[config.mk]
export PLATFORM = ihp-sg13g2
export DESIGN_NAME = sii_ncu_arb
export DESIGN_NICKNAME = d
export VERILOG_FILES = /design/src/rtl/sii_ncu_arb_pkg.sv /design/src/rtl/sii_ncu_par_gen.sv /design/src/rtl/sii_ncu_arb.sv
export SDC_FILE = /design/constraint.sdc
export NUM_CORES = 1
export LEC_CHECK = 0
export BUFFER_PORTS_ARGS = -buffer_cell sg13g2_buf_2
export CORE_MARGIN = 25
export CORE_UTILIZATION = 30
export CTS_BUF_LIST = sg13g2_buf_16
export CTS_CLUSTER_SIZE = 4
export DETAILED_ROUTE_END_ITERATION = 6
export SYNTH_ARGS = -nofsm -noshare
export SYNTH_HDL_FRONTEND = slang
export SYNTH_SLANG_ARGS = --single-unit
[constraint.sdc]
create_clock -name iol2clk -period 1.7 [get_ports iol2clk]
set_input_delay 0 -clock iol2clk [delete_from_list [all_inputs] [get_ports iol2clk]]
set_output_delay 0 -clock iol2clk [all_outputs]
set_load 0.03 [all_outputs]
[src/rtl/sii_ncu_arb_pkg.sv]
// Shared definitions for the SII-to-NCU arbiter: beat width, requester
// indices and the arbiter state encoding.
package sii_ncu_arb_pkg;

    // Width of one payload beat on the NCU data bus
    localparam int BEAT_W = 32;

    // Requester indices; also the value of the arbitration winner bit
    localparam logic REQ_MONDO = 1'b0;
    localparam logic REQ_PIO   = 1'b1;

    // Arbiter states
    typedef enum logic [1:0] {
        IDLE = 2'd0,
        REQ  = 2'd1,
        XFER = 2'd2
    } arb_state_t;

endpackage

[src/rtl/sii_ncu_par_gen.sv]
// Two-bit even-parity generator for one 32-bit data beat:
// parity[1] covers data[31:16], parity[0] covers data[15:0].
module sii_ncu_par_gen
    import sii_ncu_arb_pkg::*;
(
    input  logic [BEAT_W-1:0] data,
    output logic [1:0]        parity
);

    assign parity = {^data[31:16], ^data[15:0]};

endmodule

[src/rtl/sii_ncu_arb.sv]
// Arbiter between the Mondo interrupt and PIO completion requesters for the
// single SII-to-NCU transfer path. A winner's payload is captured, the NCU
// is requested, and after the grant the payload is streamed one 32-bit beat
// per cycle with per-halfword parity. All outputs come straight from flops.
//
// Optional build macro: SII_NCU_ARB_RR_EN selects round-robin arbitration
// (last winner loses ties). Without it, Mondo has fixed priority over PIO.
module sii_ncu_arb
    import sii_ncu_arb_pkg::*;
#(
    parameter int NUM_BEATS = 4
) (
    input  logic                        iol2clk,
    input  logic                        rst_l,
    input  logic                        mondo_vld,
    input  logic [BEAT_W*NUM_BEATS-1:0] mondo_data,
    output logic                        mondo_ack,
    input  logic                        pio_vld,
    input  logic [BEAT_W*NUM_BEATS-1:0] pio_data,
    output logic                        pio_ack,
    output logic                        sii_ncu_req,
    input  logic                        ncu_sii_gnt,
    output logic [BEAT_W-1:0]           sii_ncu_data,
    output logic [1:0]                  sii_ncu_dparity,
    output logic                        err_spurious_gnt
);

    localparam int CNT_W = (NUM_BEATS > 1) ? $clog2(NUM_BEATS) : 1;
    localparam int PAY_W = BEAT_W * NUM_BEATS;
    localparam logic [CNT_W-1:0] LAST_BEAT = CNT_W'(NUM_BEATS - 1);

    arb_state_t        state_q, state_d;
    logic [CNT_W-1:0]  cnt_q, cnt_d, cnt_inc;
    logic [PAY_W-1:0]  payload_q, payload_d;
    logic              req_q, req_d;
    logic [BEAT_W-1:0] data_q, data_d;
    logic [1:0]        par_q, par_d;
    logic              mondo_ack_q, mondo_ack_d;
    logic              pio_ack_q, pio_ack_d;
    logic              err_q, err_d;
    logic              win;

`ifdef SII_NCU_ARB_RR_EN
    logic              prio_q, prio_d;
`endif

    // Parity is computed on the next data value so it lands in the same
    // cycle as the registered beat it describes.
    sii_ncu_par_gen u_par_gen (
        .data   (data_d),
        .parity (par_d)
    );

    // State, counter, captured payload and all registered outputs
    always_ff @(posedge iol2clk or negedge rst_l) begin
        if (!rst_l) begin
            state_q     <= IDLE;
            cnt_q       <= '0;
            payload_q   <= '0;
            req_q       <= 1'b0;
            data_q      <= '0;
            par_q       <= 2'b00;
            mondo_ack_q <= 1'b0;
            pio_ack_q   <= 1'b0;
            err_q       <= 1'b0;
`ifdef SII_NCU_ARB_RR_EN
            prio_q      <= REQ_MONDO;
`endif
        end else begin
            state_q     <= state_d;
            cnt_q       <= cnt_d;
            payload_q   <= payload_d;
            req_q       <= req_d;
            data_q      <= data_d;
            par_q       <= par_d;
            mondo_ack_q <= mondo_ack_d;
            pio_ack_q   <= pio_ack_d;
            err_q       <= err_d;
`ifdef SII_NCU_ARB_RR_EN
            prio_q      <= prio_d;
`endif
        end
    end

    // Next-state and next-output logic: arbitrate in IDLE, wait for the
    // grant in REQ, stream beats in XFER; a grant anywhere but REQ is flagged
    // as spurious and otherwise ignored.
    always_comb begin
        state_d     = state_q;
        cnt_d       = cnt_q;
        cnt_inc     = cnt_q + 1'b1;
        payload_d   = payload_q;
        req_d       = 1'b0;
        data_d      = '0;
        mondo_ack_d = 1'b0;
        pio_ack_d   = 1'b0;
        err_d       = ncu_sii_gnt && (state_q != REQ);
        win         = REQ_MONDO;
`ifdef SII_NCU_ARB_RR_EN
        prio_d      = prio_q;
`endif

        case (state_q)
            IDLE: begin
                if (mondo_vld || pio_vld) begin
`ifdef SII_NCU_ARB_RR_EN
                    win    = (mondo_vld && pio_vld) ? prio_q : pio_vld;
                    prio_d = ~win;
`else
                    win    = mondo_vld ? REQ_MONDO : REQ_PIO;
`endif
                    payload_d   = (win == REQ_PIO) ? pio_data : mondo_data;
                    mondo_ack_d = (win == REQ_MONDO);
                    pio_ack_d   = (win == REQ_PIO);
                    req_d       = 1'b1;
                    cnt_d       = '0;
                    state_d     = REQ;
                end
            end
            REQ: begin
                if (ncu_sii_gnt) begin
                    cnt_d   = '0;
                    data_d  = payload_q[BEAT_W-1:0];
                    state_d = XFER;
                end else begin
                    req_d = 1'b1;
                end
            end
            XFER: begin
                if (cnt_q == LAST_BEAT) begin
                    cnt_d   = '0;
                    state_d = IDLE;
                end else begin
                    cnt_d  = cnt_inc;
                    data_d = payload_q[BEAT_W*int'(cnt_inc) +: BEAT_W];
                end
            end
            default: begin
                cnt_d   = '0;
                state_d = IDLE;
            end
        endcase
    end

    assign sii_ncu_req      = req_q;
    assign sii_ncu_data     = data_q;
    assign sii_ncu_dparity  = par_q;
    assign mondo_ack        = mondo_ack_q;
    assign pio_ack          = pio_ack_q;
    assign err_spurious_gnt = err_q;

endmodule

[ihp-sg13g2_excerpts/config.mk]
# Excerpt of ihp-sg13g2/config.mk
# The design's config.mk overrides what is set with ?=.
export DONT_USE_CELLS += \
sg13g2_lgcp_1 \
sg13g2_sighold \
sg13g2_slgcp_1 \
sg13g2_dfrbp_2
export MIN_ROUTING_LAYER    ?= Metal2
export MAX_ROUTING_LAYER    ?= Metal5
[ihp-sg13g2_excerpts/tech.lef]
# Excerpt of ihp-sg13g2/lef/sg13g2_tech.lef
LAYER Metal1
  TYPE ROUTING ;
  DIRECTION HORIZONTAL ;
  PITCH 0.42 ;
  WIDTH 0.16 ;
END Metal1
LAYER Metal2
  TYPE ROUTING ;
  DIRECTION VERTICAL ;
  PITCH 0.48 ;
  WIDTH 0.20 ;
END Metal2
LAYER Metal3
  TYPE ROUTING ;
  DIRECTION HORIZONTAL ;
  PITCH 0.42 ;
  WIDTH 0.20 ;
END Metal3
LAYER Metal4
  TYPE ROUTING ;
  DIRECTION VERTICAL ;
  PITCH 0.48 ;
  WIDTH 0.20 ;
END Metal4
LAYER Metal5
  TYPE ROUTING ;
  DIRECTION HORIZONTAL ;
  PITCH 0.42 ;
  WIDTH 0.20 ;
END Metal5
# Excerpt of ihp-sg13g2/lef/sg13g2_stdcell.lef
SITE CoreSite
  CLASS CORE ;
  SIZE 0.48 BY 3.78 ;
END CoreSite
[ihp-sg13g2_excerpts/setRC.tcl]
# Excerpt of ihp-sg13g2/setRC.tcl
# Resistance in kohm and capacitance in pF, per um of wire. Final timing uses extracted values instead.
set_layer_rc -layer Metal2 -resistance 2.53519E-03 -capacitance 1.69121E-04
set_layer_rc -layer Metal3 -resistance 1.54329E-03 -capacitance 1.82832E-04
set_layer_rc -layer Metal4 -resistance 6.31424E-04 -capacitance 1.66454E-04
set_layer_rc -layer Metal5 -resistance 6.84051E-04 -capacitance 8.57431E-05
set_wire_rc -signal -resistance 2.07259E-03 -capacitance 1.73072E-04
set_wire_rc -clock -resistance 2.48603E-03 -capacitance 1.44812E-04
[ihp-sg13g2_excerpts/cells.lib]
/* An excerpt, not the whole library; the values are those that the flow read. It holds, for a
   selection of cell families, the type with the most total area after synthesis (run 1). Some cells
   of the worst setup path after layout (run 1) are included. Some of that path's arcs have their
   delay table, with only the index points near the path's slews and loads. Of an arc's conditions,
   only those that set its delay on the path are kept. Everything else is left out. */
/* ihp-sg13g2/lib/sg13g2_stdcell_typ_1p20V_25C.lib */
library (sg13g2_stdcell_typ_1p20V_25C) {
  delay_model : table_lookup;
  capacitive_load_unit (1,pf);
  leakage_power_unit : "1pW";
  time_unit : "1ns";
  voltage_unit : "1V";
  nom_temperature : 25;
  nom_voltage : 1.2;
  operating_conditions (sg13g2_stdcell_typ_1p20V_25C) {
    process : 1;
    temperature : 25;
    voltage : 1.2;
  }
  lu_table_template (TIMING_DELAY_7x7ds1) {
    variable_1 : input_net_transition;
    variable_2 : total_output_net_capacitance;
  }
  cell (sg13g2_a21oi_1) {
    area : 9.072;
    cell_leakage_power : 114.477;
    pin (Y) {
      direction : "output";
      function : "!((A1*A2)+B1)";
    }
    pin (A1) {
      direction : "input";
      capacitance : 0.00301392;
      rise_capacitance : 0.00298592;
      fall_capacitance : 0.00304192;
    }
    pin (A2) {
      direction : "input";
      capacitance : 0.00304949;
      rise_capacitance : 0.00309582;
      fall_capacitance : 0.00300316;
    }
    pin (B1) {
      direction : "input";
      capacitance : 0.00287829;
      rise_capacitance : 0.0029488;
      fall_capacitance : 0.00280779;
    }
  }
  cell (sg13g2_a22oi_1) {
    area : 10.8486;
    pin (Y) {
      direction : "output";
      function : "!((A1*A2)+(B1*B2))";
      timing () {
        related_pin : "B2";
        timing_sense : negative_unate;
        timing_type : combinational;
        when : "(A1 * !A2)";
        cell_fall (TIMING_DELAY_7x7ds1) {
          index_1 ("0.0966, 0.174, 0.3294");
          index_2 ("0.001, 0.0234");
          values ( \
            "0.0598503, 0.170419", \
            "0.0741788, 0.206527", \
            "0.0935818, 0.263053" \
          );
        }
      }
    }
    pin (A1) {
      direction : "input";
      capacitance : 0.00310361;
      rise_capacitance : 0.00308057;
      fall_capacitance : 0.00312665;
    }
    pin (A2) {
      direction : "input";
      capacitance : 0.00309569;
      rise_capacitance : 0.00314706;
      fall_capacitance : 0.00304433;
    }
    pin (B1) {
      direction : "input";
      capacitance : 0.00303787;
      rise_capacitance : 0.00317505;
      fall_capacitance : 0.0029007;
    }
    pin (B2) {
      direction : "input";
      capacitance : 0.00301539;
      rise_capacitance : 0.00307879;
      fall_capacitance : 0.002952;
    }
  }
  cell (sg13g2_buf_1) {
    area : 7.2576;
    pin (X) {
      direction : "output";
      function : "A";
      timing () {
        related_pin : "A";
        timing_sense : positive_unate;
        timing_type : combinational;
        cell_rise (TIMING_DELAY_7x7ds1) {
          index_1 ("0.0186, 0.0966, 0.174");
          index_2 ("0.001, 0.0234, 0.039");
          values ( \
            "0.0497009, 0.115315, 0.158891", \
            "0.0829743, 0.149228, 0.192875", \
            "0.103788, 0.170779, 0.214343" \
          );
        }
      }
    }
    pin (A) {
      direction : "input";
      capacitance : 0.00226339;
      rise_capacitance : 0.00229273;
      fall_capacitance : 0.00223405;
    }
  }
  cell (sg13g2_dfrbpq_1) {
    area : 48.9888;
    cell_leakage_power : 510.516;
    pin (Q) {
      direction : "output";
      function : "IQ";
      timing () {
        related_pin : "CLK";
        timing_sense : non_unate;
        timing_type : rising_edge;
        cell_rise (TIMING_DELAY_7x7ds1) {
          index_1 ("0.0186, 0.0966");
          index_2 ("0.0234, 0.039");
          values ( \
            "0.221556, 0.264872", \
            "0.259702, 0.303134" \
          );
        }
      }
    }
    pin (CLK) {
      direction : "input";
      capacitance : 0.00276968;
      rise_capacitance : 0.00296935;
      fall_capacitance : 0.00253673;
    }
    pin (D) {
      direction : "input";
      capacitance : 0.00141962;
      rise_capacitance : 0.00140953;
      fall_capacitance : 0.00142972;
    }
    pin (RESET_B) {
      direction : "input";
      capacitance : 0.00508666;
      rise_capacitance : 0.00509659;
      fall_capacitance : 0.00507838;
    }
    ff (IQ,IQN) {
      clear : "RESET_B'";
      clocked_on : "CLK";
      next_state : "D";
    }
  }
  cell (sg13g2_nor2b_1) {
    area : 9.072;
    cell_leakage_power : 130.258;
    pin (Y) {
      direction : "output";
      function : "!(A+!B_N)";
    }
    pin (A) {
      direction : "input";
      capacitance : 0.00292348;
      rise_capacitance : 0.00299738;
      fall_capacitance : 0.00284958;
    }
    pin (B_N) {
      direction : "input";
      capacitance : 0.00226593;
      rise_capacitance : 0.00229613;
      fall_capacitance : 0.00223574;
    }
  }
  cell (sg13g2_nor2b_2) {
    area : 12.7008;
    pin (Y) {
      direction : "output";
      function : "!(A+!B_N)";
      timing () {
        related_pin : "B_N";
        timing_sense : positive_unate;
        timing_type : combinational;
        cell_rise (TIMING_DELAY_7x7ds1) {
          index_1 ("0.0966, 0.174, 0.3294");
          index_2 ("0.001, 0.0468");
          values ( \
            "0.116584, 0.252127", \
            "0.14183, 0.278166", \
            "0.178896, 0.316831" \
          );
        }
      }
    }
    pin (A) {
      direction : "input";
      capacitance : 0.00567165;
      rise_capacitance : 0.00582798;
      fall_capacitance : 0.00551533;
    }
    pin (B_N) {
      direction : "input";
      capacitance : 0.00268047;
      rise_capacitance : 0.00272502;
      fall_capacitance : 0.00263592;
    }
  }
  cell (sg13g2_o21ai_1) {
    area : 9.072;
    cell_leakage_power : 126.64;
    pin (Y) {
      direction : "output";
      function : "!((A1+A2)*B1)";
    }
    pin (A1) {
      direction : "input";
      capacitance : 0.00337155;
      rise_capacitance : 0.00346418;
      fall_capacitance : 0.00327892;
    }
    pin (A2) {
      direction : "input";
      capacitance : 0.0033406;
      rise_capacitance : 0.00352754;
      fall_capacitance : 0.00315366;
    }
    pin (B1) {
      direction : "input";
      capacitance : 0.00320963;
      rise_capacitance : 0.00329962;
      fall_capacitance : 0.00311964;
    }
  }
  cell (sg13g2_or2_1) {
    area : 9.072;
    pin (X) {
      direction : "output";
      function : "(A+B)";
      timing () {
        related_pin : "B";
        timing_sense : positive_unate;
        timing_type : combinational;
        cell_fall (TIMING_DELAY_7x7ds1) {
          index_1 ("0.0186, 0.0966");
          index_2 ("0.001, 0.0234, 0.039");
          values ( \
            "0.0860163, 0.150795, 0.186651", \
            "0.117977, 0.183621, 0.219802" \
          );
        }
      }
    }
    pin (A) {
      direction : "input";
      capacitance : 0.00246875;
      rise_capacitance : 0.0024593;
      fall_capacitance : 0.00247819;
    }
    pin (B) {
      direction : "input";
      capacitance : 0.00229712;
      rise_capacitance : 0.00234896;
      fall_capacitance : 0.00224527;
    }
  }
  cell (sg13g2_xnor2_1) {
    area : 14.5152;
    pin (Y) {
      direction : "output";
      function : "!(A^B)";
      timing () {
        related_pin : "A";
        timing_sense : positive_unate;
        timing_type : combinational;
        when : "B";
        cell_rise (TIMING_DELAY_7x7ds1) {
          index_1 ("0.0186, 0.0966, 0.174");
          index_2 ("0.001, 0.0234");
          values ( \
            "0.0729248, 0.140903", \
            "0.10391, 0.172873", \
            "0.125105, 0.195179" \
          );
        }
      }
      timing () {
        related_pin : "B";
        timing_sense : positive_unate;
        timing_type : combinational;
        when : "A";
        cell_rise (TIMING_DELAY_7x7ds1) {
          index_1 ("0.0966, 0.174, 0.3294");
          index_2 ("0.001, 0.0234");
          values ( \
            "0.100331, 0.168662", \
            "0.121679, 0.190904", \
            "0.151833, 0.223555" \
          );
        }
      }
    }
    pin (A) {
      direction : "input";
      capacitance : 0.00562179;
      rise_capacitance : 0.00565498;
      fall_capacitance : 0.0055886;
    }
    pin (B) {
      direction : "input";
      capacitance : 0.00508831;
      rise_capacitance : 0.00510961;
      fall_capacitance : 0.00506701;
    }
  }
}
# ---- Yosys cells after proc, flatten, opt, wreduce, memory -nomap -nowiden
# Cells that the tools add are included.
dict set report totals {
  reg_bits 170
  latchBits 0
  ramBits 0
  mem_bits_ro 0
  in_bits 261
  out_inout_bits 38
  word_cells 46
  memories 0
}
dict set report op_classes {
  n_addsub 1
  n_mul 0
  n_div 0
  n_lt_le_gt_ge 0
  eq_ne 7
  shifts 1
  mux 20
  bitwise 0
  reduce_logical 8
}
# op n
set op_table {}
lappend op_table {{$mux 128} 1}
lappend op_table {{$shiftx 128x8->32} 1}
lappend op_table {{$mux 32} 2}
lappend op_table {{$pmux 32 s2} 1}
lappend op_table {{$reduce_xor 16->1} 2}
lappend op_table {{$mux 2} 6}
lappend op_table {{$pmux 2 s3} 2}
lappend op_table {{$mux 1} 7}
lappend op_table {{$ne 2x2->1 const B} 3}
lappend op_table {{$eq 2x2->1 const B} 2}
lappend op_table {{$reduce_and 2->1} 2}
lappend op_table {{$reduce_and 3->1} 1}
lappend op_table {{$add 2x1->2 const B} 1}
lappend op_table {{$eq 2x1->1 const B} 1}
lappend op_table {{$logic_not 2->1} 1}
lappend op_table {{$ne 2x1->1 const B} 1}
lappend op_table {{$pmux 1 s2} 1}
lappend op_table {{$logic_and 1x1->1} 1}
lappend op_table {{$logic_or 1x1->1} 1}

# ---- Depth between registers and ports, before layout
# Gate-level depths: netlist (run 1).
dict set report logic_depth {
  word_depth 5
  mapped_depth 12
  depth_no_buf 8
}

# ---- By module
# Synthesis (run 1) repeated with hierarchy kept, for this count alone.
dict set report hier_totals {
  cells_unflattened 725
  hier_area_um2 16808.6
}
# module n_inst cells_each area_per_inst_um2
set by_module_without_submodules {}
lappend by_module_without_submodules {sii_ncu_arb 1 695 16373.1}
lappend by_module_without_submodules {sii_ncu_par_gen 1 30 435.5}

# ---- Least setup slack after synthesis (run 1)
# Ideal clock, no wire load.
dict set report synth_timing {
  path_type {register to register}
  from {reg state_q[0]}
  to {reg par_q[0] (netlist: sii_ncu_dparity[0])}
  t_arrival_ns 1.310
  setup_slack_ns 0.264
  stages_incl_launch_ff 12
  period_less_slack_ns 1.436
  path_cell_list {dfrbpq_1 -> buf_16 -> nor2b_2 -> and2_2 -> buf_8 -> buf_16 -> a22oi_1 -> a221oi_1 -> xnor2_1 -> xnor2_1 -> xnor2_1 -> xnor2_1}
}
dict set report synth_between {
  elab_chain_cells 3
  elab_cells_between_ends 4
}
# item line_no
set synth_lines {}
lappend synth_lines {{start: declaration} sii_ncu_arb.sv:32} ;# arb_state_t state_q, state_d;
lappend synth_lines {{start signal: assignment} sii_ncu_arb.sv:70} ;# state_q <= state_d;
lappend synth_lines {{$eq 2x2->1 / $eq 2x1->1 (equally long branches)} sii_ncu_arb.sv:103} ;# case (state_q)
lappend synth_lines {{$pmux 32 s2 (*)} sii_ncu_arb.sv:103}
lappend synth_lines {{$reduce_xor 16->1 (*)} sii_ncu_par_gen.sv:10} ;# assign parity = {^data[31:16], ^data[15:0]};
lappend synth_lines {{via par_d[0]} sii_ncu_arb.sv:37} ;# logic [1:0] par_q, par_d;
lappend synth_lines {{end signal: assignment} sii_ncu_arb.sv:75} ;# par_q <= par_d;
lappend synth_lines {{end: declaration} sii_ncu_arb.sv:37}
# Mark *: on every way through the listed nets, which the timed path passes. The rest lies on a longest branch.
# A chain may end at the register's enable or synchronous reset.

# ---- Final worst setup path (run 1)
dict set report layout_timing {
  from {reg cnt_q[0]}
  to {reg par_q[0] (netlist: sii_ncu_dparity[0])}
}
dict set report layout_between {
  elab_chain_cells 5
  elab_cells_between_ends 6
}
# item line_no
set layout_lines {}
lappend layout_lines {{start: declaration} sii_ncu_arb.sv:33} ;# logic [CNT_W-1:0] cnt_q, cnt_d, cnt_inc;
lappend layout_lines {{start signal: assignment} sii_ncu_arb.sv:71} ;# cnt_q <= cnt_d;
lappend layout_lines {{$add 2x1->2} sii_ncu_arb.sv:91} ;# cnt_inc = cnt_q + 1'b1;
lappend layout_lines {{$shiftx 128x8->32} sii_ncu_arb.sv:135} ;# data_d = payload_q[BEAT_W*int'(cnt_inc) +: BEAT_W];
lappend layout_lines {{$mux 32 (*)} sii_ncu_arb.sv:130} ;# if (cnt_q == LAST_BEAT) begin
lappend layout_lines {{$pmux 32 s2 (*)} sii_ncu_arb.sv:103}
lappend layout_lines {{$reduce_xor 16->1 (*)} sii_ncu_par_gen.sv:10}
lappend layout_lines {{via par_d[0]} sii_ncu_arb.sv:37}
# Marks and branches as above.

# ---- Cells and area after synthesis (run 1), for the excerpt's cell types
# cell n total_area_um2
set synth_cell_usage {}
lappend synth_cell_usage {dfrbpq_1 170 8328.1}
lappend synth_cell_usage {o21ai_1 159 1442.4}
lappend synth_cell_usage {a21oi_1 136 1233.8}
lappend synth_cell_usage {nor2b_1 136 1233.8}
lappend synth_cell_usage {buf_1 60 435.5}
lappend synth_cell_usage {a22oi_1 38 412.2}
lappend synth_cell_usage {xnor2_1 16 232.2}
lappend synth_cell_usage {or2_1 16 145.2}
lappend synth_cell_usage {nor2b_2 2 25.4}
lappend synth_cell_usage {{types not in the excerpt (22)} 283 2881.3}
lappend synth_cell_usage {total 1016 16369.9}

# ---- Cell delays on the worst setup path of the routed design (run 1)
# Extracted parasitics: loads include the wires, and delays are computed at the effective capacitance, not at the whole load.
dict set report layout_path_start {
  path_type {register to register}
  launch_clk_at_ns 0.2867
}
# cell pins edge_in_out wire_delay_in_ns input_slew_ns fanout load_pF arc_delay_ns
set layout_arcs {}
lappend layout_arcs {dfrbpq_1 CLK->Q rise->rise 0.0000 0.0219 5 0.0286 0.2375}
lappend layout_arcs {nor2b_2 B_N->Y rise->rise 0.0001 0.1216 3 0.0198 0.1803}
lappend layout_arcs {buf_1 A->X rise->rise 0.0002 0.1036 7 0.0311 0.1725}
lappend layout_arcs {a22oi_1 B2->Y rise->fall 0.0001 0.1325 1 0.0053 0.0899}
lappend layout_arcs {or2_1 B->X fall->fall 0.0001 0.0762 1 0.0040 0.1184}
lappend layout_arcs {a221oi_1 B1->Y fall->rise 0.0000 0.0312 1 0.0080 0.1626}
lappend layout_arcs {xnor2_1 A->Y rise->rise 0.0001 0.1646 1 0.0075 0.1427}
lappend layout_arcs {xnor2_1 B->Y rise->rise 0.0001 0.1048 1 0.0080 0.1238}
lappend layout_arcs {xnor2_1 A->Y rise->rise 0.0001 0.1026 1 0.0069 0.1238}
lappend layout_arcs {xnor2_1 A->Y rise->rise 0.0001 0.0927 1 0.0037 0.1107}
dict set report layout_capture {
  t_arrival_ns 1.7498
  required_ns 1.8598
  setup_slack_ns 0.1101
}

==> flow_summary.ini, run 1 <==
[critical_path]
cpMaxStageDelayCell = dfrbpq_1
cp.buffers_inverters = 1
cp-startpoint = cnt_q[0]
worstPathMaxFanout = 7
cp-end-kind = flip-flop
cp-start-kind = flip-flop
reg2reg_slack_ns = 0.11
arrival_ns = 1.75
critPathKind = reg2reg
critPathTopFamily = XOR/XNOR gates
cp_slowest_stage_delay_ns = 0.24
cp.required_ns = 1.86
critPathMostFrequentCell = xnor2_1
cp_cell_sequence = nor2b_2 > buf_1 > a22oi_1 > or2_1 > a221oi_1 > xnor2_1 > xnor2_1 > xnor2_1 > xnor2_1
r2r-start = cnt_q[0]

[timing]
slew_headroom_pct = 90.6
holdWs_ns = -0.00588
final.min_clock_period_ns = 1.59
worstMarginPinSlew_ns = 0.236
hold_violations = 3
tns_ns = 0
rsz0062_at_grt = false
max_freq_mhz = 629
setup_viol = 0
finClkSkew_ns = 0.00720
min_period_over_period_pct = 93.5
timing.final.ws_setup_ns = 0.110
slew_violations = 0
drv_fanout = 1

[global_routing]
antenna_found_initial = 0
grt_pass1_vias = 9856
grt_use_total_pct = 8.35
grt_overflow = 0
grt_pass1_wl_um = 75000
grt_max_degree = 17

[floorplan]
ios = 299
start_util_pct = 30.5
die_area_um2 = 80400
nWellTaps = 0
core-area_um2 = 53700
die_h_um = 284
core.rowCount = 61
die_width_um = 284

[clock_network]
worstSkewPairLatency_ns = 0.29
tritoncts = done
max-clock-path-buffers = 3
cts.htree.levels = 5
clkTransAtPathRegs_ns = 0.02
numCtsBuffers = 49
cts-root-buf = buf_16
cts_sinks = 170

[min_path]
hold_start = pio_data[52]
hold_path_class = in2reg

[route]
post_drt_wl_per_cell_um = 31.3
drc_errors = 0
drtPass1Iterations = 5
first_iter_violations = 566
num_vias = 9577
viasPerCell = 5.73
routed_wl_um = 52300
drtAntennaViolNets = 0

[logic_synthesis]
syn_inst = 1016
syn_area_um2 = 16400
avgSynthCellArea_um2 = 16.1
yosys-mux-area-fraction_pct = 3.55
ys_types = 31
yosysSeqAreaShare_pct = 50.9
synth-compound-area-share_pct = 20.5
synth_ff_type = dfrbpq_1
synth_comb_area_leader = compound AO/OA/AOI/OAI gates
synth_warnings = 1
syn_nets = 1277
synth_xor_area_share_pct = 1.68
synthSimpleGateAreaFrac_pct = 18.0
synth_seq_cells = 170

[placed_design]
dp_worst_setup_slack_ns = 0.0988
gp_congestion = 0.590
dp_hpwl_um = 41700
io_buffers = 298
placed_area_um2 = 19600

[finish]
area_delta_synth_final_pct = 54.7
drive_gt1_share_pct = 22.6
fin_area_um2 = 25300
layout.nets = 1924
num_antenna_cells = 0

[outcome]
outcome = complete, but fails checks
violations = hold timing, fanout limit

[power_and_ir_drop]
max-vdd-ir-drop_v = 0.0159
cellLeakagePower_nw = 2010
powerDensity_nw_per_um2 = 783
power_mw = 19.8

[run]
maxCapViolations = 0
## power breakdown
group          switching, mW  internal, mW
clock network           1.58          4.19
logic                   2.84          2.41
registers              0.865          7.95
## per-layer routing
metal,up-vias,wire (um),track usage (%)
Metal2,4387,26200,19.8
Metal4,0,1570,0.143
Metal3,245,24600,14.0
Metal5,-,0,0
Metal1,4945,-,-
## layout make-up
type / instances / area (um^2)
fillers: 3072 / 28400
flip-flops and latches: 170 / 8330
repair buffers: 679 / 7520
multi-input cells: 758 / 7160
clock buffers: 49 / 2220
clock inverters: 10 / 54.4
inverters: 5 / 29.0
## cell usage in the layout (no fill, tap or decap), drive strengths merged, types with 6 or more instances in the layout
master       count
dfrbpq         170
nor2b          138
buf            522
mux2            32
a21oi          136
and2             8
xnor2           16
o21ai          159
a22oi           38
nand3           12
a21o            14
nand2          146
nor2            17
or2             16
dlygate4sd3    206
inv             15
a221oi           6
nand2b           8
## path summary, 6_finish.rpt
kind	cells past startpoint	endpoint
max	9	sii_ncu_dparity[0]
min	4	payload_q[52]
max reg2reg	9	sii_ncu_dparity[0]
min reg2reg	2	payload_q[101]
max in group asynchronous	4	payload_q[117]
min in group asynchronous	2	payload_q[0]
## kinds of logic (layout without fill, tap and decap cells)
logic type | count (synthesis) | after routing
AND/OR/NAND/NOR | 354 | 354
AO/OA/AOI/OAI | 353 | 353
flip-flops | 170 | 170
buffers and inverters | 88 | 743
multiplexers | 32 | 32
XOR/XNOR | 19 | 19
## metrics by stage
stage	std cells	util, %
floorplan	1016	-
global placement	1401	36.6
detailed placement	1402	36.6
CTS	1667	47.1
global route	1671	47.2
finish	1671	47.2
## sequential cells by signal, summed over array words and instances (netlist names), 2 cells and up
name	cells
state_q	2
payload_q	128
cnt_q	2
sii_ncu_data	32
sii_ncu_dparity	2
## worst min-delay path, delay by kind of cell
family / cells / cell delay (ns)
AOI/OAI and AO/OA: 2 / 0.12
buffers and inverters: 1 / 0.06
and+or+nand+nor: 1 / 0.07
## repair_timing
action | in CTS | in global routing
endpoints found under the hold margin | 120 | 0
resized for setup | 0 | 5
setup buffers | 0 | 4
hold buffers | 206 | 0
setup endpoints to repair | 0 | 2
## cell usage after synthesis, drive strengths merged (12+ instances only)
cell,number,area share [%]
a22oi,38,2.5
nand2,146,6.5
mux2,32,3.5
nand3,12,0.67
o21ai,159,8.8
buf,83,5.2
or2,16,0.89
nor2,17,0.78
a21o,14,1.1
nor2b,138,7.7
dfrbpq,170,51
xnor2,16,1.4
a21oi,136,7.5
Power figures use the tool's default switching activity.
==> inputs of run 2 (changes only) <==
- CELL_PAD_IN_SITES_DETAIL_PLACEMENT: default -> 0
- CELL_PAD_IN_SITES_GLOBAL_PLACEMENT: default -> 1
- PLACE_DENSITY_LB_ADDON: default -> 0.1
==> flow_summary.ini, run 2 (synthesis gave the netlist of run 1 again) <==
[placed_design]
dp_hpwl_um = 41500
gp_congestion = 0.563
placed_area_um2 = 19700
io_buffers = 298

[finish]
seq_area_um2 = 8330
area_delta_synth_final_pct = 58.2
layout.nets = 1957
multi_input_area_um2 = 7170
num_antenna_cells = 0
layout_common_cells = 320 x buf_2, 235 x dlygate4sd3_1, 168 x dfrbpq_1
top_register = payload_q
layout_commonest_cell = buf_2
fin_area_um2 = 25900
fillers = 3198
drive_gt1_share_pct = 23.0
largest_register_ffs = 128

[timing]
final.min_clock_period_ns = 1.59
slew_headroom_pct = 89.6
drv_fanout = 1
hold_violations = 1
tns_ns = 0
max_freq_mhz = 630
worstMarginPinSlew_ns = 0.260
finClkSkew_ns = 0.00769
min_period_over_period_pct = 93.4
slew_violations = 0
holdWs_ns = -0.00472
setup_viol = 0

[clock_network]
cts-root-buf = buf_16
cts_sinks = 170
cts.htree.levels = 5
numCtsBuffers = 49
clkTransAtPathRegs_ns = 0.02
worstSkewPairLatency_ns = 0.29
max-clock-path-buffers = 3
tritoncts = done

[floorplan]
core-area_um2 = 53700
die_width_um = 284
nWellTaps = 0
core.rowCount = 61
die_area_um2 = 80400
die_h_um = 284
ios = 299
start_util_pct = 30.5

[critical_path]
cp-end-kind = flip-flop
cp.required_ns = 1.87
worstPathMaxFanout = 8
reg2reg_slack_ns = 0.11
cp-start-kind = flip-flop
cp_slowest_stage_delay_ns = 0.19
critPathMostFrequentCell = xnor2_1
critPathKind = reg2reg
cp_cell_sequence = buf_2 > nor2b_2 > and2_2 > buf_1 > buf_8 > a22oi_1 > a221oi_1 > xnor2_1 > xnor2_1 > xnor2_1 > xnor2_1
arrival_ns = 1.76
cpMaxStageDelayCell = a221oi_1

[route]
drtPass1Iterations = 4
viasPerCell = 5.40
routed_wl_um = 50800
post_drt_wl_per_cell_um = 29.8
num_vias = 9205
drtAntennaViolNets = 0
first_iter_violations = 422
drc_errors = 0

[global_routing]
grt_pass1_wl_um = 74300
grt_overflow = 0
grt_max_degree = 17
antenna_found_initial = 0
grt_use_total_pct = 8.18
grt_pass1_vias = 10100

[min_path]
hold_path_class = in2reg

[run]
maxCapViolations = 0

[outcome]
outcome = complete, but fails checks
violations = hold timing, fanout limit

[power_and_ir_drop]
max-vdd-ir-drop_v = 0.0299
cellLeakagePower_nw = 1960
powerDensity_nw_per_um2 = 769
[run 2: changes by cell type in the layout (fill, tap and decap cells not counted), sizes merged]
cell         delta
dlygate4sd3    +29
buf             +4
[run 2: through the flow]
| stage | util (%) | setup WS [ns] | power, mW | instances |
|---|---|---|---|---|
| after global placement | 36.7 | 0.0308 | 13.8 | 1402 |
| after floorplan | - | 0.264 | 11.7 | 1016 |
| after global routing | 48.2 | -0.00324 | 20.9 | 1704 |
| after CTS | 47.7 | 0.00180 | 20.0 | 1682 |
| final | 48.2 | 0.113 | 19.9 | 1704 |
| after detailed placement | 36.7 | 0.0230 | 13.8 | 1402 |
[run 2: final timing paths]
kind / cells after the start / to / from
max: 11 / sii_ncu_dparity[1] / state_q[1]
min: 4 / payload_q[59] / pio_data[59]
max reg2reg: 11 / sii_ncu_dparity[1] / state_q[1]
min reg2reg: 2 / payload_q[73] / payload_q[73]
max in group asynchronous: 4 / payload_q[125] / rst_l
min in group asynchronous: 2 / payload_q[33] / rst_l
[run 2: timing repair]
| action | CTS | global route |
|---|---|---|
| setup endpoints to repair | 0 | 2 |
| gates resized for setup | 0 | 7 |
| hold endpoints to repair | 124 | 14 |
| setup buffers | 0 | 8 |
| hold buffers | 221 | 14 |
[run 2: final cells by class]
class | instances | share of cell area (%)
Multi-Input combinational cell | 758 | 27.7
Inverter | 5 | 0.112
Clock buffer | 49 | 8.58
Timing Repair Buffer | 712 | 31.2
Sequential cell | 170 | 32.2
Clock inverter | 10 | 0.210
[run 2: layer usage]
metal,track usage [%],wire length (um),vias up
Metal1,-,-,5004
Metal2,19.0,25900,4135
Metal3,14.2,24300,66
Metal4,0.0530,559,0
Metal5,0,0,-
[run 2: worst max-delay path: cells and delay by family, from the launching register on]
family                 cells  cell delay (ns)
XOR/XNOR                   4             0.52
buffers and inverters      3             0.30
AO/OA/AOI/OAI              2             0.24
AND/OR/NAND/NOR            2             0.21
flip-flops                 1             0.17
[run 2: power breakdown]
part           switching (mW)  total (mW)  internal [mW]
Combinational            2.83        5.36           2.53
Clock                    1.58        5.78           4.19
Sequential              0.833        8.78           7.95
==> inputs of run 3 (changes only) <==
- PLACE_DENSITY: default -> 0.63
- PLACE_DENSITY_LB_ADDON: 0.1 -> default
==> flow_summary.ini, run 3 (synthesis gave the netlist of run 1 again) <==
[finish]
multi_input_area_um2 = 7170
fillers = 3130
layout.nets = 1943
layout_commonest_cell = buf_2
area_delta_synth_final_pct = 56.4
drive_gt1_share_pct = 22.5
top_register = payload_q
num_antenna_cells = 0
seq_area_um2 = 8330
instances_no_fill = 1690
layout_common_cells = 317 x buf_2, 224 x dlygate4sd3_1, 169 x dfrbpq_1
fin_area_um2 = 25600
largest_register_ffs = 128

[power_and_ir_drop]
max-vdd-ir-drop_v = 0.0200
powerDensity_nw_per_um2 = 772
cellLeakagePower_nw = 1990

[route]
drtAntennaViolNets = 0
drtPass1Iterations = 5
post_drt_wl_per_cell_um = 30.1
first_iter_violations = 458
drc_errors = 0
routed_wl_um = 51000
viasPerCell = 5.53
num_vias = 9338

[critical_path]
arrival_ns = 1.78
reg2reg_slack_ns = 0.08
cpMaxStageDelayCell = dfrbpq_1
cp_cell_sequence = nor2b_2 > buf_2 > buf_1 > a22oi_1 > nor2_1 > a22oi_1 > o21ai_1 > xor2_1 > xnor2_1 > xnor2_1
cp_slowest_stage_delay_ns = 0.24
worstPathMaxFanout = 8
cp.required_ns = 1.86
cp-start-kind = flip-flop
critPathKind = reg2reg
cp-end-kind = flip-flop

[floorplan]
die_area_um2 = 80400
die_width_um = 284
nWellTaps = 0
core.rowCount = 61
die_h_um = 284
core-area_um2 = 53700
start_util_pct = 30.5
ios = 299

[min_path]
hold_path_class = in2reg

[clock_network]
cts_sinks = 170
numCtsBuffers = 49
tritoncts = done
cts-root-buf = buf_16
max-clock-path-buffers = 3
clkTransAtPathRegs_ns = 0.02
cts.htree.levels = 5
worstSkewPairLatency_ns = 0.29

[global_routing]
grt_max_degree = 17
antenna_found_initial = 0
grt_pass1_vias = 10000
grt_use_total_pct = 8.20
grt_pass1_wl_um = 74100
grt_overflow = 0

[timing]
worstMarginPinSlew_ns = 0.269
slew_violations = 0
finClkSkew_ns = 0.00549
hold_violations = 1
setup_viol = 0
final.min_clock_period_ns = 1.62
drv_fanout = 1
min_period_over_period_pct = 95.3
holdWs_ns = -0.0131
slew_headroom_pct = 89.3
timing.final.ws_setup_ns = 0.0807
max_freq_mhz = 618
rsz0062_at_grt = true

[placed_design]
dp_hpwl_um = 41100
placed_area_um2 = 19600
io_buffers = 298
dp_worst_setup_slack_ns = 0.0642
dp_cells = 1403
gp_congestion = 0.579

[run]
maxCapViolations = 0

[outcome]
violations = hold timing, fanout limit
outcome = complete, but fails checks
## run 3: cell count changes in the layout (fill, tap and decap cells not counted), moves of 3 or more
cell           change
buf_1              +5
buf_2              -3
buf_8              -5
dlygate4sd3_1     -11
## run 3: worst max-delay path, delay by kind of cell (launching register included)
kind,cells,cell delay [ns]
AND/OR/NAND/NOR,2,0.32
XOR/XNOR,3,0.36
AO/OA/AOI/OAI,3,0.27
flip-flops,1,0.24
buffers and inverters,2,0.30
## run 3: area by class of cell
class	instances	area share [%]
clock inverters	10	0.213
multi-input cells	758	28.0
flip-flops and latches	170	32.5
inverters	5	0.113
clock buffers	49	8.68
repair buffers	698	30.5
## run 3: report_power, final
group / internal [mW] / switching, mW
registers: 7.95 / 0.857
clock network: 4.19 / 1.56
logic: 2.44 / 2.78
## run 3: metrics by stage
stage	utilization [%]	power (mW)	setup TNS (ns)	hold WS (ns)
detailed placement	36.6	13.7	0	0.228
global placement	36.5	13.6	0	0.228
floorplan	-	11.7	0	0.0901
global route	47.7	20.7	-0.00707	0.00490
CTS	47.6	19.8	0	0.000360
finish	47.7	19.8	0	-0.0131
## run 3: path summary, 6_finish.rpt
path / startpoint / to / cells after the start
worst min register to register: payload_q[37] / payload_q[37] / 2
worst min-delay path: mondo_data[2] / payload_q[2] / 3
max in group asynchronous: rst_l / payload_q[118] / 5
worst max-delay path: cnt_q[0] / sii_ncu_dparity[0] / 10
min in group asynchronous: rst_l / sii_ncu_data[11] / 2
worst max register to register: cnt_q[0] / sii_ncu_dparity[0] / 10
## run 3: metal layers
metal / track usage, % / vias up / routed length, um
Metal1: - / 4986 / -
Metal2: 19.1 / 4255 / 25600
Metal3: 14.2 / 97 / 24600
Metal4: 0 / 0 / 721
Metal5: 0 / - / 0
## run 3: timing repair
item	CTS	global route
hold buffers	223	1
gates resized for setup	0	4
endpoints found under the setup margin	0	2
setup buffers	0	4
endpoints found under the hold margin	123	1
